[config.mk]
export PLATFORM = asap7
export DESIGN_NAME = pc_fetch_unit_flat
export DESIGN_NICKNAME = d
export VERILOG_FILES = /design/src/rtl/pc_fetch_unit_pkg.sv /design/src/rtl/pc_fetch_unit_if.sv /design/src/rtl/pc_fetch_unit_fetch_queue.sv /design/src/rtl/pc_fetch_unit.sv /design/src/flat_wrapper.sv
export SDC_FILE = /design/constraint.sdc
export NUM_CORES = 1
export LEC_CHECK = 0
export BUFFER_PORTS_ARGS = -buffer_cell BUFx2_ASAP7_75t_R
export CAP_MARGIN = 5
export CORE_MARGIN = 1
export CORE_UTILIZATION = 52
export CORNER = BC
export DETAILED_ROUTE_END_ITERATION = 8
export PLACE_DENSITY = 0.86
export SLEW_MARGIN = 10
export SYNTH_ARGS = -nofsm -noshare
export SYNTH_HDL_FRONTEND = slang
export SYNTH_SLANG_ARGS = --single-unit
[constraint.sdc]
# times in ps, capacitances in fF
create_clock -name clk -period 200 [get_ports clk]
set_input_delay 20 -clock clk [delete_from_list [all_inputs] [get_ports clk]]
set_output_delay 20 -clock clk [all_outputs]
set_load 10 [all_outputs]
[src/rtl/pc_fetch_unit_pkg.sv]
// pc_fetch_unit_pkg: fetch FSM state encoding, reset vector and address helpers.
package pc_fetch_unit_pkg;
   typedef enum logic [1:0] {FS_REQ, FS_WAIT, FS_DROP, FS_HOLD} fetch_state_e;
   localparam logic [31:0] RESET_VECTOR = 32'h0000_3000;
   function automatic logic [31:0] align_word(input logic [31:0] a);
      return {a[31:2], 2'b00};
   endfunction
endpackage

[src/rtl/pc_fetch_unit_if.sv]
// pc_fetch_unit_if: redirect, instruction-memory and decode handshake signals of the fetch stage.
interface pc_fetch_unit_if;
   logic [31:0] npc;
   logic        redirect;
   logic        imem_req;
   logic [31:0] imem_addr;
   logic        imem_gnt;
   logic        imem_rvalid;
   logic [31:0] imem_rdata;
   logic        inst_valid;
   logic [31:0] inst;
   logic [31:0] inst_pc;
   logic        inst_ready;
   modport master (
      input  npc, redirect, imem_gnt, imem_rvalid, imem_rdata, inst_ready,
      output imem_req, imem_addr, inst_valid, inst, inst_pc
   );
   modport slave (
      output npc, redirect, imem_gnt, imem_rvalid, imem_rdata, inst_ready,
      input  imem_req, imem_addr, inst_valid, inst, inst_pc
   );
endinterface

[src/rtl/pc_fetch_unit_fetch_queue.sv]
// pc_fetch_unit_fetch_queue: {pc, inst} FIFO; flush wins over push and pop.
module pc_fetch_unit_fetch_queue #(
   parameter int          DEPTH    = 2,
   parameter logic [31:0] RESET_PC = 32'h0000_3000
) (
   input  logic                       clk,
   input  logic                       rst,
   input  logic                       i_flush,
   input  logic                       i_push,
   input  logic [31:0]                i_pc,
   input  logic [31:0]                i_inst,
   input  logic                       i_pop,
   output logic [$clog2(DEPTH):0]     o_count,
   output logic [31:0]                o_pc,
   output logic [31:0]                o_inst
);
   localparam int AW = $clog2(DEPTH);
   localparam int CW = AW + 1;
   logic [31:0]   r_pc   [DEPTH];
   logic [31:0]   r_inst [DEPTH];
   logic [AW-1:0] r_wr, r_rd;
   logic [CW-1:0] r_count;
   logic          w_pop, w_push;
   assign w_pop   = i_pop && r_count != '0;
   assign w_push  = i_push && (r_count != CW'(DEPTH) || w_pop);
   assign o_count = r_count;
   assign o_pc    = r_pc[r_rd];
   assign o_inst  = r_inst[r_rd];
   always_ff @(posedge clk) begin
      if (rst) begin
         r_wr    <= '0;
         r_rd    <= '0;
         r_count <= '0;
         for (int i = 0; i < DEPTH; i++) begin
            r_pc[i]   <= RESET_PC;
            r_inst[i] <= '0;
         end
      end else if (i_flush) begin
         r_rd    <= r_wr;
         r_count <= '0;
      end else begin
         if (w_push) begin
            r_pc[r_wr]   <= i_pc;
            r_inst[r_wr] <= i_inst;
            r_wr         <= r_wr + 1'b1;
         end
         if (w_pop) r_rd <= r_rd + 1'b1;
         r_count <= r_count + CW'(w_push) - CW'(w_pop);
      end
   end
endmodule

[src/rtl/pc_fetch_unit.sv]
// pc_fetch_unit: owns the fetch PC, issues one outstanding imem fetch at a time and queues words for decode.
module pc_fetch_unit
   import pc_fetch_unit_pkg::*;
#(
   parameter logic [31:0] RESET_PC = RESET_VECTOR,
   parameter int          IQ_DEPTH = 2
) (
   input  logic             clk,
   input  logic             rst,
   pc_fetch_unit_if.master  bus
);
   localparam int CW = $clog2(IQ_DEPTH) + 1;
   fetch_state_e  r_state;
   logic [31:0]   r_fpc, r_req_pc;
   logic          r_run;
   logic [CW-1:0] w_count;
   logic [31:0]   w_head_pc, w_head_inst;
   logic          w_req, w_gnt, w_push, w_pop, w_busy;
   // r_run keeps imem_req low for the first cycle after reset releases
   assign w_req  = r_run && r_state == FS_REQ;
   assign w_gnt  = w_req && bus.imem_gnt;
   assign w_push = r_state == FS_WAIT && bus.imem_rvalid && !bus.redirect;
   assign w_pop  = bus.inst_valid && bus.inst_ready;
   assign w_busy = (r_state == FS_WAIT || r_state == FS_DROP) && !bus.imem_rvalid;
   assign bus.imem_req   = w_req;
   assign bus.imem_addr  = r_fpc;
   assign bus.inst_valid = w_count != '0;
   assign bus.inst       = w_head_inst;
   assign bus.inst_pc    = w_head_pc;
   pc_fetch_unit_fetch_queue #(.DEPTH(IQ_DEPTH), .RESET_PC(RESET_PC)) u_fetch_queue (
      .clk     (clk),
      .rst     (rst),
      .i_flush (bus.redirect),
      .i_push  (w_push),
      .i_pc    (r_req_pc),
      .i_inst  (bus.imem_rdata),
      .i_pop   (w_pop),
      .o_count (w_count),
      .o_pc    (w_head_pc),
      .o_inst  (w_head_inst)
   );
   always_ff @(posedge clk) begin
      if (rst) begin
         r_state  <= FS_REQ;
         r_fpc    <= RESET_PC;
         r_req_pc <= RESET_PC;
         r_run    <= 1'b0;
      end else begin
         r_run <= 1'b1;
         if (bus.redirect) begin
            r_fpc   <= align_word(bus.npc);
            r_state <= (w_busy || w_gnt) ? FS_DROP : FS_REQ;
         end else begin
            case (r_state)
               FS_REQ: if (w_gnt) begin
                  r_req_pc <= r_fpc;
                  r_fpc    <= r_fpc + 32'd4;
                  r_state  <= FS_WAIT;
               end
               FS_WAIT: if (bus.imem_rvalid)
                  r_state <= (w_count == CW'(IQ_DEPTH - 1) && !w_pop) ? FS_HOLD : FS_REQ;
               FS_DROP: if (bus.imem_rvalid) r_state <= FS_REQ;
               default: if (w_count < CW'(IQ_DEPTH)) r_state <= FS_REQ;
            endcase
         end
      end
   end
endmodule
[src/flat_wrapper.sv]
// flat-port wrapper written by rule: the top's interface ports become plain ports
module pc_fetch_unit_flat import pc_fetch_unit_pkg::*;
#(
   parameter logic [31:0] RESET_PC = RESET_VECTOR,
   parameter int          IQ_DEPTH = 2
)
  (clk, rst, bus_npc, bus_redirect, bus_imem_gnt, bus_imem_rvalid, bus_imem_rdata, bus_inst_ready, bus_imem_req, bus_imem_addr, bus_inst_valid, bus_inst, bus_inst_pc);
  pc_fetch_unit_if bus_i ();
  input  logic clk;
  input  logic rst;
  input wire logic [$bits(bus_i.npc)-1:0] bus_npc;
  input wire logic [$bits(bus_i.redirect)-1:0] bus_redirect;
  input wire logic [$bits(bus_i.imem_gnt)-1:0] bus_imem_gnt;
  input wire logic [$bits(bus_i.imem_rvalid)-1:0] bus_imem_rvalid;
  input wire logic [$bits(bus_i.imem_rdata)-1:0] bus_imem_rdata;
  input wire logic [$bits(bus_i.inst_ready)-1:0] bus_inst_ready;
  output wire logic [$bits(bus_i.imem_req)-1:0] bus_imem_req;
  output wire logic [$bits(bus_i.imem_addr)-1:0] bus_imem_addr;
  output wire logic [$bits(bus_i.inst_valid)-1:0] bus_inst_valid;
  output wire logic [$bits(bus_i.inst)-1:0] bus_inst;
  output wire logic [$bits(bus_i.inst_pc)-1:0] bus_inst_pc;
  assign bus_i.npc = bus_npc;
  assign bus_i.redirect = bus_redirect;
  assign bus_i.imem_gnt = bus_imem_gnt;
  assign bus_i.imem_rvalid = bus_imem_rvalid;
  assign bus_i.imem_rdata = bus_imem_rdata;
  assign bus_i.inst_ready = bus_inst_ready;
  assign bus_imem_req = bus_i.imem_req;
  assign bus_imem_addr = bus_i.imem_addr;
  assign bus_inst_valid = bus_i.inst_valid;
  assign bus_inst = bus_i.inst;
  assign bus_inst_pc = bus_i.inst_pc;
  pc_fetch_unit #(.RESET_PC(RESET_PC), .IQ_DEPTH(IQ_DEPTH)) u_core (.clk(clk), .rst(rst), .bus(bus_i));
endmodule
[asap7_excerpts/config.mk]
# From asap7/config.mk (excerpt)
# The design's config.mk overrides what is set with ?=.
export DONT_USE_CELLS          = *x1p*_ASAP7* *xp*_ASAP7*
export DONT_USE_CELLS          += SDF* ICG*
export IO_PLACER_H             ?= M4
export IO_PLACER_V             ?= M5
export PLACE_DENSITY ?= 0.60
export MIN_ROUTING_LAYER       ?= M2
export MIN_CLK_ROUTING_LAYER   ?= M4
export MAX_ROUTING_LAYER       ?= M7
[asap7_excerpts/tech.lef]
# From asap7/lef/asap7_tech_1x_201209.lef (excerpt)
LAYER M1
  TYPE ROUTING ;
  DIRECTION VERTICAL ;
  PITCH 0.036 ;
  WIDTH 0.018 ;
END M1
LAYER M2
  TYPE ROUTING ;
  DIRECTION HORIZONTAL ;
  WIDTH 0.018 ;
  PITCH 0.045 0.036 ;
END M2
LAYER M3
  TYPE ROUTING ;
  DIRECTION VERTICAL ;
  PITCH 0.036 ;
  WIDTH 0.018 ;
END M3
LAYER M4
  TYPE ROUTING ;
  DIRECTION HORIZONTAL ;
  PITCH 0.048 ;
  WIDTH 0.024 ;
END M4
LAYER M5
  TYPE ROUTING ;
  DIRECTION VERTICAL ;
  PITCH 0.048 ;
  WIDTH 0.024 ;
END M5
LAYER M6
  TYPE ROUTING ;
  DIRECTION HORIZONTAL ;
  PITCH 0.064 ;
  WIDTH 0.032 ;
END M6
LAYER M7
  TYPE ROUTING ;
  DIRECTION VERTICAL ;
  PITCH 0.064 ;
  WIDTH 0.032 ;
  TYPE ROUTING ;
  DIRECTION VERTICAL ;
END M7
# From asap7/lef/asap7sc7p5t_28_R_1x_220121a.lef (excerpt)
SITE asap7sc7p5t
  CLASS CORE ;
  SIZE 0.054 BY 0.270 ;
END asap7sc7p5t
[asap7_excerpts/setRC.tcl]
# From asap7/setRC.tcl (excerpt)
# Resistance in kohm and capacitance in fF, per um of wire. Final timing uses extracted values instead.
set_layer_rc -layer M2 -resistance 4.62311E-02 -capacitance 1.84542E-01
set_layer_rc -layer M3 -resistance 3.63251E-02 -capacitance 1.53955E-01
set_layer_rc -layer M4 -resistance 2.03083E-02 -capacitance 1.89434E-01
set_layer_rc -layer M5 -resistance 1.93005E-02 -capacitance 1.71593E-01
set_layer_rc -layer M6 -resistance 1.18619E-02 -capacitance 1.76146E-01
set_layer_rc -layer M7 -resistance 1.25311E-02 -capacitance 1.47030E-01
set_wire_rc -signal -resistance 3.23151E-02 -capacitance 1.73323E-01
set_wire_rc -clock -resistance 5.13971E-02 -capacitance 1.44549E-01
[asap7_excerpts/cells.lib]
/* An excerpt, not the whole library; the values are those that the flow read. Cells: for some kinds
   of gate, the type with the most total area after synthesis (run 1). It also covers part of the
   worst setup path after layout (run 1). Some of that path's arcs have their delay table, with only
   the index points near the path's slews and loads. Units and nominal conditions, the same in each
   file, are given once. Other cells, attributes and tables are omitted. */
/* asap7/lib/NLDM/asap7sc7p5t_INVBUF_RVT_FF_nldm_220122.lib.gz */
library (asap7sc7p5t_INVBUF_RVT_FF_nldm_211120) {
  delay_model : table_lookup;
  capacitive_load_unit (1,ff);
  leakage_power_unit : "1pW";
  time_unit : "1ps";
  voltage_unit : "1V";
  nom_temperature : 0;
  nom_voltage : 0.77;
  operating_conditions (PVT_0P77V_0C) {
    process : 1;
    temperature : 0;
    voltage : 0.77;
  }
  lu_table_template (delay_template_7x7_x1) {
    variable_1 : input_net_transition;
    variable_2 : total_output_net_capacitance;
  }
  cell (BUFx10_ASAP7_75t_R) {
    area : 0.20412;
    pin (Y) {
      direction : output;
      function : "A";
      max_capacitance : 368.64;
      timing () {
        related_pin : "A";
        timing_sense : positive_unate;
        timing_type : combinational;
        cell_fall (delay_template_7x7_x1) {
          index_1 ("5, 10, 20");
          index_2 ("11.52, 23.04");
          values ( \
            "17.9918, 21.5712", \
            "19.6198, 23.202", \
            "23.0289, 26.5795" \
          );
        }
      }
    }
    pin (A) {
      direction : input;
      capacitance : 1.3354;
    }
  }
  cell (BUFx12f_ASAP7_75t_R) {
    area : 0.26244;
    pin (Y) {
      direction : output;
      function : "A";
      max_capacitance : 368.64;
      timing () {
        related_pin : "A";
        timing_sense : positive_unate;
        timing_type : combinational;
        cell_fall (delay_template_7x7_x1) {
          index_1 ("20, 40");
          index_2 ("11.52, 23.04");
          values ( \
            "18.6264, 21.5805", \
            "23.0763, 26.1282" \
          );
        }
      }
    }
    pin (A) {
      direction : input;
      capacitance : 2.60175;
    }
  }
  cell (BUFx6f_ASAP7_75t_R) {
    area : 0.1458;
    pin (Y) {
      direction : output;
      function : "A";
      max_capacitance : 184.32;
      timing () {
        related_pin : "A";
        timing_sense : positive_unate;
        timing_type : combinational;
        cell_fall (delay_template_7x7_x1) {
          index_1 ("5, 10");
          index_2 ("2.88, 5.76, 11.52");
          values ( \
            "11.6621, 13.293, 16.0337", \
            "13.3651, 14.9841, 17.745" \
          );
        }
      }
    }
    pin (A) {
      direction : input;
      capacitance : 1.33316;
    }
  }
  cell (INVx1_ASAP7_75t_R) {
    area : 0.04374;
    leakage_power () {
      value : 32.6162;
    }
    pin (Y) {
      direction : output;
      function : "!A";
      max_capacitance : 46.08;
    }
    pin (A) {
      direction : input;
      capacitance : 0.683716;
    }
  }
}
/* asap7/lib/NLDM/asap7sc7p5t_OA_RVT_FF_nldm_211120.lib.gz */
library (asap7sc7p5t_OA_RVT_FF_nldm_211120) {
  lu_table_template (delay_template_7x7_x1) {
    variable_1 : input_net_transition;
    variable_2 : total_output_net_capacitance;
  }
  cell (OA21x2_ASAP7_75t_R) {
    area : 0.10206;
    leakage_power () {
      value : 118.393;
    }
    pin (Y) {
      direction : output;
      function : "(A1 * B) + (A2 * B)";
      max_capacitance : 92.16;
      timing () {
        related_pin : "A2";
        timing_sense : positive_unate;
        timing_type : combinational;
        cell_fall (delay_template_7x7_x1) {
          index_1 ("10, 20, 40");
          index_2 ("1.44, 2.88, 5.76");
          values ( \
            "18.2879, 20.7219, 24.8418", \
            "21.2878, 23.7336, 27.8441", \
            "25.9783, 28.526, 32.736" \
          );
        }
      }
    }
    pin (A1) {
      direction : input;
      capacitance : 0.618357;
    }
    pin (A2) {
      direction : input;
      capacitance : 0.64849;
    }
    pin (B) {
      direction : input;
      capacitance : 0.636321;
    }
  }
}
/* asap7/lib/NLDM/asap7sc7p5t_SIMPLE_RVT_FF_nldm_211120.lib.gz */
library (asap7sc7p5t_SIMPLE_RVT_FF_nldm_250407) {
  cell (NAND2x1_ASAP7_75t_R) {
    area : 0.08748;
    cell_leakage_power : 73.0228;
    leakage_power () {
      value : 73.0228;
    }
    pin (Y) {
      direction : output;
      function : "(!A) + (!B)";
      max_capacitance : 46.08;
    }
    pin (A) {
      direction : input;
      capacitance : 1.07898;
    }
    pin (B) {
      direction : input;
      capacitance : 1.08055;
    }
  }
}
/* asap7/lib/NLDM/asap7sc7p5t_SEQ_RVT_FF_nldm_220123.lib */
library (asap7sc7p5t_SEQ_RVT_FF_nldm_220123) {
  lu_table_template (delay_template_7x7) {
    variable_1 : input_net_transition;
    variable_2 : total_output_net_capacitance;
  }
  cell (DFFHQNx1_ASAP7_75t_R) {
    area : 0.2916;
    leakage_power () {
      value : 150.698;
    }
    pin (QN) {
      direction : output;
      function : "IQN";
      max_capacitance : 46.08;
    }
    pin (CLK) {
      direction : input;
      capacitance : 0.52201;
    }
    pin (D) {
      direction : input;
      capacitance : 0.62135;
    }
    ff (IQN,IQNN) {
      clocked_on : "CLK";
      next_state : "!D";
    }
  }
  cell (DFFHQNx3_ASAP7_75t_R) {
    area : 0.32076;
    pin (QN) {
      direction : output;
      function : "IQN";
      max_capacitance : 92.16;
      timing () {
        related_pin : "CLK";
        timing_sense : non_unate;
        timing_type : rising_edge;
        cell_fall (delay_template_7x7) {
          index_1 ("5, 10, 20");
          index_2 ("1.44, 2.88, 5.76, 11.52");
          values ( \
            "45.9296, 49.1891, 54.5272, 62.8761", \
            "47.4838, 50.7415, 56.0784, 64.429", \
            "50.23, 53.4892, 58.8273, 67.1793" \
          );
        }
      }
    }
    pin (CLK) {
      direction : input;
      capacitance : 0.522174;
    }
    pin (D) {
      direction : input;
      capacitance : 0.621641;
    }
    ff (IQN,IQNN) {
      clocked_on : "CLK";
      next_state : "!D";
    }
  }
}
======== Cells and area after synthesis (run 1), for the excerpt's cell types ========
instances and area
  cell                           count  area of all instances (µm²)
  DFFHQNx1                       192    55.987
  OA21x2                         115    11.737
  NAND2x1                        105    9.185
  INVx1                          135    5.905
  BUFx6f                         2      0.292
  types not in the excerpt (31)  470    48.347
  total                          1019   131.453

======== Cell delays on the worst setup path of the routed design (run 1) ========
With extracted wires. A load is pins plus wire; the timer also models wire resistance, so a delay can differ from the table's value at that load.
launch
  kind .................................... register to output
  clock arrival at the launching flip-flop .. 63.2 ps
arcs
  cell      pins     transitions  wire delay to the input (ps)  input slew (ps)  output load (fF)  arc delay (ps)  arrival at the output (ps)
  DFFHQNx3  CLK->QN  rise->fall   0.0                           14.0             5.03              55.7            118.9
  BUFx12f   A->Y     fall->fall   0.3                           26.6             16.53             20.7            139.9
  BUFx10    A->Y     fall->fall   1.6                           14.1             20.22             22.3            163.8
  OA21x2    A2->Y    fall->fall   3.1                           20.4             1.97              22.2            189.0
  BUFx6f    A->Y     fall->fall   0.3                           9.7              10.63             16.2            205.5
at the end point
  arrival time ............................ 207.3 ps
  required time ........................... 180.0 ps
  slack ................................... -27.3 ps

==> qor.csv, run 1 <==
metric;value;unit
outcome;complete, but fails checks;
violations;setup timing;
rrSetupSlack;-8;ps
worstSetupPathType;reg2out;
finalWorstSetupSlack;-27.3;ps
synth_warnings;1;
boundaryPins;168;
period_share;114;%
min_to;u_core.u_fetch_queue.r_rd;
vias;11000;
skew;6.11;ps
yosys-top-cells-area;DFFHQNx1 43%, OA21x2 8.9%, NAND2x1 7.0%, INVx1 4.5%, OR3x1 4.0%;
drt_iter0_drc;260;
use_m3;25.2;%
wl_per_cell;2.18;um
r2r_end;u_core.u_fetch_queue.r_pc[1][24];
die_w;17.9;um
overflow;0;
drtAntennaViolNets;0;
grt_setup_unrepaired;yes;
syn_inst;1019;
placed_area;147;sq um
syn_to_final_growth;36.1;%
fill_cells;983;
cts_tree;done;
firstDrtPassIters;4;
n_antenna_cell;0;
max_freq;4400;MHz
final_nets;1479;
ys_seq_area_share;42.6;%
worstMarginPinSlew;90.5;ps
slew_viol_final;0;
numCtsBuffers;17;
grt_pass1_wl;5040;um
clkTransAtPathRegs;14;ps
cts-htree-levels;4;
initial_core_util;53.1;%
gp_congestion;0.534;
cap_violations;0;
grtUsagem4;3.68;%
stdcell_count;1538;
numPortBuffers;161;
dp_hpwl;1960;um
drc;0;
regToRegStartpoint;u_core.r_state[1];
grt_pass1_vias;10200;
ys_ff_latch;192;
crit_required;180;ps
core-area;248;sq um
synthFlopType;DFFHQNx1;
yosysUniqueCellTypes;36;
setup_violations;92;
startpoint_type;flop;
avgViaCountPerCell;7.17;
busiest_layer;M2;
synth_top_area_cell;DFFHQNx1;
hold_class;in2reg;
avgSynthCellArea;0.129;sq um
crit_arrival;207;ps
grt_use_total;12.1;%
wl;3350;um
min_period;227;ps
clk_path_buf_depth;2;
power.density;18100;nW/um^2
finalHoldViolations;0;
relSlewSlack;71.7;%
path_max_fanout;23;
syn_area;131;sq um
fin_hold_ws;2.55;ps
min_from;bus_redirect;
grt_use_m2;26.9;%
dp_cells;1281;
cts.sinks;192;
setup.worst_path.end_class;output port;
p_leak;135;nW
synth_top_area_share;42.6;%
die_area;320;sq um
postLayoutCellArea;179;sq um
std_cell_rows;58;
grt_max_degree;69;
layout-drive-gt1-share;49.3;%
clock_latency;65;ps
hold_depth;4;
cts-root-buf;BUFx4;
peakVddDrop;9.38;mV
die-height;17.9;um
r2r_cells;8;
async_reset_ff_share;0;%
[cells in the mapped netlist, types with 10 or more instances]
master / n
OA21x2: 115
OA211x2: 38
AND3x1: 18
NAND2x1: 105
INVx1: 135
OR4x1: 20
BUFx3: 10
OR2x2: 11
AO22x1: 36
OAI21x1: 39
BUFx2: 69
DFFHQNx1: 192
AO21x1: 57
OR3x1: 60
NOR2x1: 15
OAI22x1: 28
AND2x2: 10
[cells in the final DEF (no fill, tap or decap), types with 7 or more instances in the layout]
master / instances
BUFx2: 280
BUFx6f: 90
XNOR2x2: 8
BUFx4f: 7
OAI21x1: 39
BUFx10: 18
OA21x2: 115
AND2x2: 9
AO22x1: 36
BUFx12f: 9
INVx1: 133
OR3x1: 58
NOR2x1: 14
OR4x1: 18
AO21x1: 57
NAND2x2: 15
NAND2x1: 90
BUFx3: 66
OAI22x1: 28
OA211x2: 38
OR2x2: 11
AND3x1: 17
DFFHQNx1: 189
AOI21x1: 7
AO32x1: 8
[sequential cells by signal (all words and copies together) (netlist names), named ones only]
signal,flops
u_core.u_fetch_queue.o_count,2
u_core.u_fetch_queue.r_wr,1
u_core.r_req_pc,30
u_core.bus.imem_addr,30
u_core.r_state,2
u_core.u_fetch_queue.r_rd,1
u_core.r_run,1
u_core.u_fetch_queue.r_pc,60
u_core.u_fetch_queue.r_inst,64
[cells by family after synthesis]
kind of cell              after synthesis  share of synthesized area (%)
DFF                                   192                           42.6
xor gates and xnor gates               11                           1.36
AOI/OAI and AO/OA                     334                           28.3
and+or+nand+nor                       260                           18.1
buffers and inverters                 221                           9.56
other                                   1                         0.0333
[cell type report]
class	count	area [sq um]	area share, %
Sequential cell	192	56.0	31.3
Clock inverter	11	2.11	1.18
Tie cell	4	0.175	0.0978
Inverter	137	6.07	3.39
Timing Repair Buffer	452	42.9	24.0
Multi-Input combinational cell	605	64.1	35.8
Tap cell	116	3.38	1.89
Clock buffer	21	4.16	2.32
[report_power, final]
| group | internal [mW] | switching (mW) |
|---|---|---|
| logic | 0.219 | 0.250 |
| clock network | 0.626 | 0.615 |
| registers | 1.49 | 0.0347 |
| total | 2.33 | 0.899 |
[per-stage QoR]
stage               worst slack, ps  power (mW)  TNS [ps]  util (%)
detailed placement            -8.35        1.94     -46.7      59.3
global route                  -32.6        3.29     -2073      72.2
floorplan                     -5.43        1.84      -126         -
global placement              -6.31        1.93     -26.1      59.3
CTS                           -25.1        3.21     -1456      70.4
finish                        -27.3        3.23     -1635      72.2
[worst max-delay path by stage]
| stage | from | to | cells past startpoint |
|---|---|---|---|
| floorplan | u_core.bus.imem_addr[14] | u_core.bus.imem_addr[23] | 6 |
| global placement | u_core.bus.imem_addr[6] | u_core.bus.imem_addr[24] | 6 |
| detailed placement | u_core.bus.imem_addr[6] | u_core.bus.imem_addr[24] | 6 |
| CTS | flop | bus_inst_pc[16] | 5 |
| global route | flop | bus_inst[15] | 4 |
| finish | flop | bus_inst[15] | 4 |
[worst max-delay path, cell delays in order, from the launching register on]
cell	delay, ps
DFFHQNx3	56
BUFx12f	21
BUFx10	22
OA21x2	22
BUFx6f	16
[layer usage]
| metal | vias up | wire [um] |
|---|---|---|
| M7 | - | 0 |
| M3 | 871 | 1690 |
| M1 | 4240 | - |
| M6 | 0 | 0 |
| M4 | 109 | 411 |
| M5 | 0 | 90 |
| M2 | 5804 | 1160 |
[timing repair]
| item | in CTS | in global routing |
|---|---|---|
| pin swaps | 4 | 40 |
| hold buffers | 178 | 2 |
| hold endpoints to repair | 103 | 2 |
| gates resized for setup | 226 | 40 |
| endpoints found under the setup margin | 107 | 160 |
| cloned | 8 | 9 |
| setup buffers | 7 | 21 |
Note: power is estimated with default switching activity, not from simulation.
==> inputs of run 2 (changes only) <==
--- a/config.mk
+++ b/config.mk
@@ -11,8 +11,11 @@
 export CORE_UTILIZATION = 52
 export CORNER = BC
 export DETAILED_ROUTE_END_ITERATION = 8
-export PLACE_DENSITY = 0.86
+export PLACE_DENSITY = 0.85
+export SKIP_CTS_REPAIR_TIMING = 1
 export SLEW_MARGIN = 10
 export SYNTH_ARGS = -nofsm -noshare
 export SYNTH_HDL_FRONTEND = slang
+export SYNTH_HIERARCHICAL = 1
+export SYNTH_MINIMUM_KEEP_SIZE = 0
 export SYNTH_SLANG_ARGS = --single-unit
==> qor.csv, run 2 <==
metric;value;unit
outcome;complete, but fails checks;
violations;setup timing;
reg_top3;u_core/u_fetch_queue/r_inst: 64 flops, u_core/u_fetch_queue/r_pc: 64 flops;
grt_max_degree;59;
die_area;346;sq um
final_nets;1664;
wl;3860;um
grt_use_m2;24.6;%
n_antenna_cell;0;
yosysMostFrequentCell;INVx1;
fill_cells;1197;
netSwitchingFraction;28.2;%
die-height;18.6;um
grt_setup_unrepaired;yes;
layout_commonest_cell;BUFx2;
die_w;18.6;um
firstDrtPassIters;4;
grt_pass1_wl;4790;um
yosysUniqueCellTypes;39;
startpoint_type;flop;
syn_area;144;sq um
cap_violations;0;
regToRegStartpoint;u_core/r_state[0];
synth_top_area_cell;DFFHQNx1;
synth_top_area_share;39.8;%
drtAntennaViolNets;0;
initial_core_util;52.6;%
cp_num_cells;5;
numCtsBuffers;17;
cts_tree;done;
overflow;0;
finalHoldViolations;0;
synthTopCellsByCount;200 x INVx1, 196 x DFFHQNx1, 158 x OA211x2;
path_buf_inv;3;
p_int;2.49;mW
crit_arrival;213;ps
worstMarginPinSlew;77.0;ps
drc;0;
slew_viol_final;0;
r2r_end;u_core/u_fetch_queue/r_inst[1][18];
r2r_cells;8;
skew;7.57;ps
postLayoutCellArea;195;sq um
min_period;233;ps
clock_latency;67;ps
yosys-top-cells-area;DFFHQNx1 40%, OA211x2 13%, NAND2x1 6.5%, INVx1 6.1%, AO21x1 5.9%;
core-area;273;sq um
clkPwrFrac;35.7;%
path_cells;BUFx6f > BUFx10 > NAND2x2 > OA21x2 > BUFx6f;
std_cell_rows;61;
synth_warnings;34;
grt_use_total;10.4;%
crit_required;180;ps
cts-htree-levels;4;
cts.sinks;196;
relSlewSlack;75.9;%
cts-root-buf;BUFx4;
hold_class;in2reg;
p_leak;153;nW
stdcell_count;1729;
boundaryPins;168;
avgViaCountPerCell;7.28;
syn_inst;1179;
synthFlopType;DFFHQNx1;
crit_family;flip-flops;
switching_power;0.979;mW
avgSynthCellArea;0.122;sq um
placed_area;160;sq um
ys_ff_latch;196;
grt_pass1_vias;9976;
final_cell_mix;284 x BUFx2, 196 x INVx1, 193 x DFFHQNx1, 158 x OA211x2, 96 x AO21x1;
grtUsagem4;3.25;%
cp_slowest_stage_delay;59;ps
ys_seq_area_share;39.8;%
power.density;17800;nW/um^2
setup.worst_path.end_class;output port;
post-route-util;71.2;%
worstSetupPathType;reg2out;
max_freq;4290;MHz
clkTransAtPathRegs;15;ps
drt_iter0_drc;335;
cp_common_cell;BUFx6f;
period_share;116;%
dp_hpwl;2160;um
vias;12600;
syn_to_final_growth;35.5;%
p_comb_share;19.7;%
numPortBuffers;163;
totalPowerFinal;3.47;mW
peakVddDrop;8.17;mV
critPathCapture;bus_inst[13];
p_seq_share;44.6;%
use_m3;21.2;%
finalWorstSetupSlack;-32.9;ps
wl_per_cell;2.23;um
setup_violations;188;
rrSetupSlack;-16;ps
layout-drive-gt1-share;52.3;%
path_max_fanout;6;
dp_cells;1453;
busiest_layer;M2;
async_reset_ff_share;0;%
finalSetupTns;-2981;ps
critPathSlowestCell;DFFHQNx3;
gp_congestion;0.559;
clk_path_buf_depth;2;
[run 2: stage by stage]
| stage | hold WS [ps] | setup WS (ps) |
|---|---|---|
| finish | 1.43 | -32.9 |
| global route | 0.298 | -39.7 |
| floorplan | 22.3 | -19.0 |
| detailed placement | 35.0 | -11.2 |
| global placement | 35.1 | -7.67 |
| CTS | -33.6 | -45.2 |
[run 2: worst min-delay path by stage]
stage / cells after the start / from / slack (ps) / end
2_1_floorplan: 1 / bus_npc[7] / 22 / u_core/bus.imem_addr[7]
3_5_place_dp: 2 / bus_npc[10] / 35 / u_core/bus.imem_addr[10]
5_1_grt: 4 / bus_imem_rdata[20] / 0.3 / u_core/u_fetch_queue/r_inst[0][20]
6_report: 4 / bus_imem_rdata[10] / 1 / u_core/u_fetch_queue/r_inst[0][10]
3_3_place_gp: 2 / bus_npc[10] / 35 / u_core/bus.imem_addr[10]
4_1_cts: 2 / bus_npc[10] / -34 / u_core/bus.imem_addr[10]
[run 2: kinds of logic (layout without fill, tap and decap cells)]
logic type             count (synthesis)  count (layout)  share of synthesized area (%)
AO/OA/AOI/OAI                        375             375                           28.2
buffers and inverters                304             725                           12.3
AND/OR/NAND/NOR                      295             297                           18.7
flip-flops                           196             196                           39.8
XOR/XNOR                               8               8                          0.904
other                                  1               6                         0.0305
[run 2: power groups by stage]
stage          clock network (mW)  logic [mW]  registers [mW]
3_3_place_gp                    0       0.528            1.59
4_1_cts                      1.23       0.533            1.55
5_1_grt                      1.27       0.703            1.55
3_5_place_dp                    0       0.531            1.59
2_1_floorplan                   0       0.401            1.60
6_report                     1.24       0.685            1.55
[run 2: worst min-delay path: stages]
cell and delay [ps]:
BUFx2 10, BUFx2 14, BUFx2 13, OA211x2 21
[run 2: layout make-up]
| class | count | area [sq um] | share of cell area [%] |
|---|---|---|---|
| Tie cell | 6 | 0.262 | 0.135 |
| Clock inverter | 8 | 0.962 | 0.495 |
| Inverter | 203 | 9.07 | 4.66 |
| Clock buffer | 24 | 4.56 | 2.35 |
| Multi-Input combinational cell | 680 | 70.8 | 36.4 |
| Timing Repair Buffer | 490 | 48.1 | 24.7 |
| Tap cell | 122 | 3.56 | 1.83 |
| Sequential cell | 196 | 57.2 | 29.4 |
[run 2: layer usage]
layer	routed length, um	vias to the layer above	share of wire (%)
M7	0	-	0
M4	443	100	11
M6	0	0	0
M3	2020	1017	52
M2	1320	6639	34
M5	74	0	1.9
M1	-	4824	-
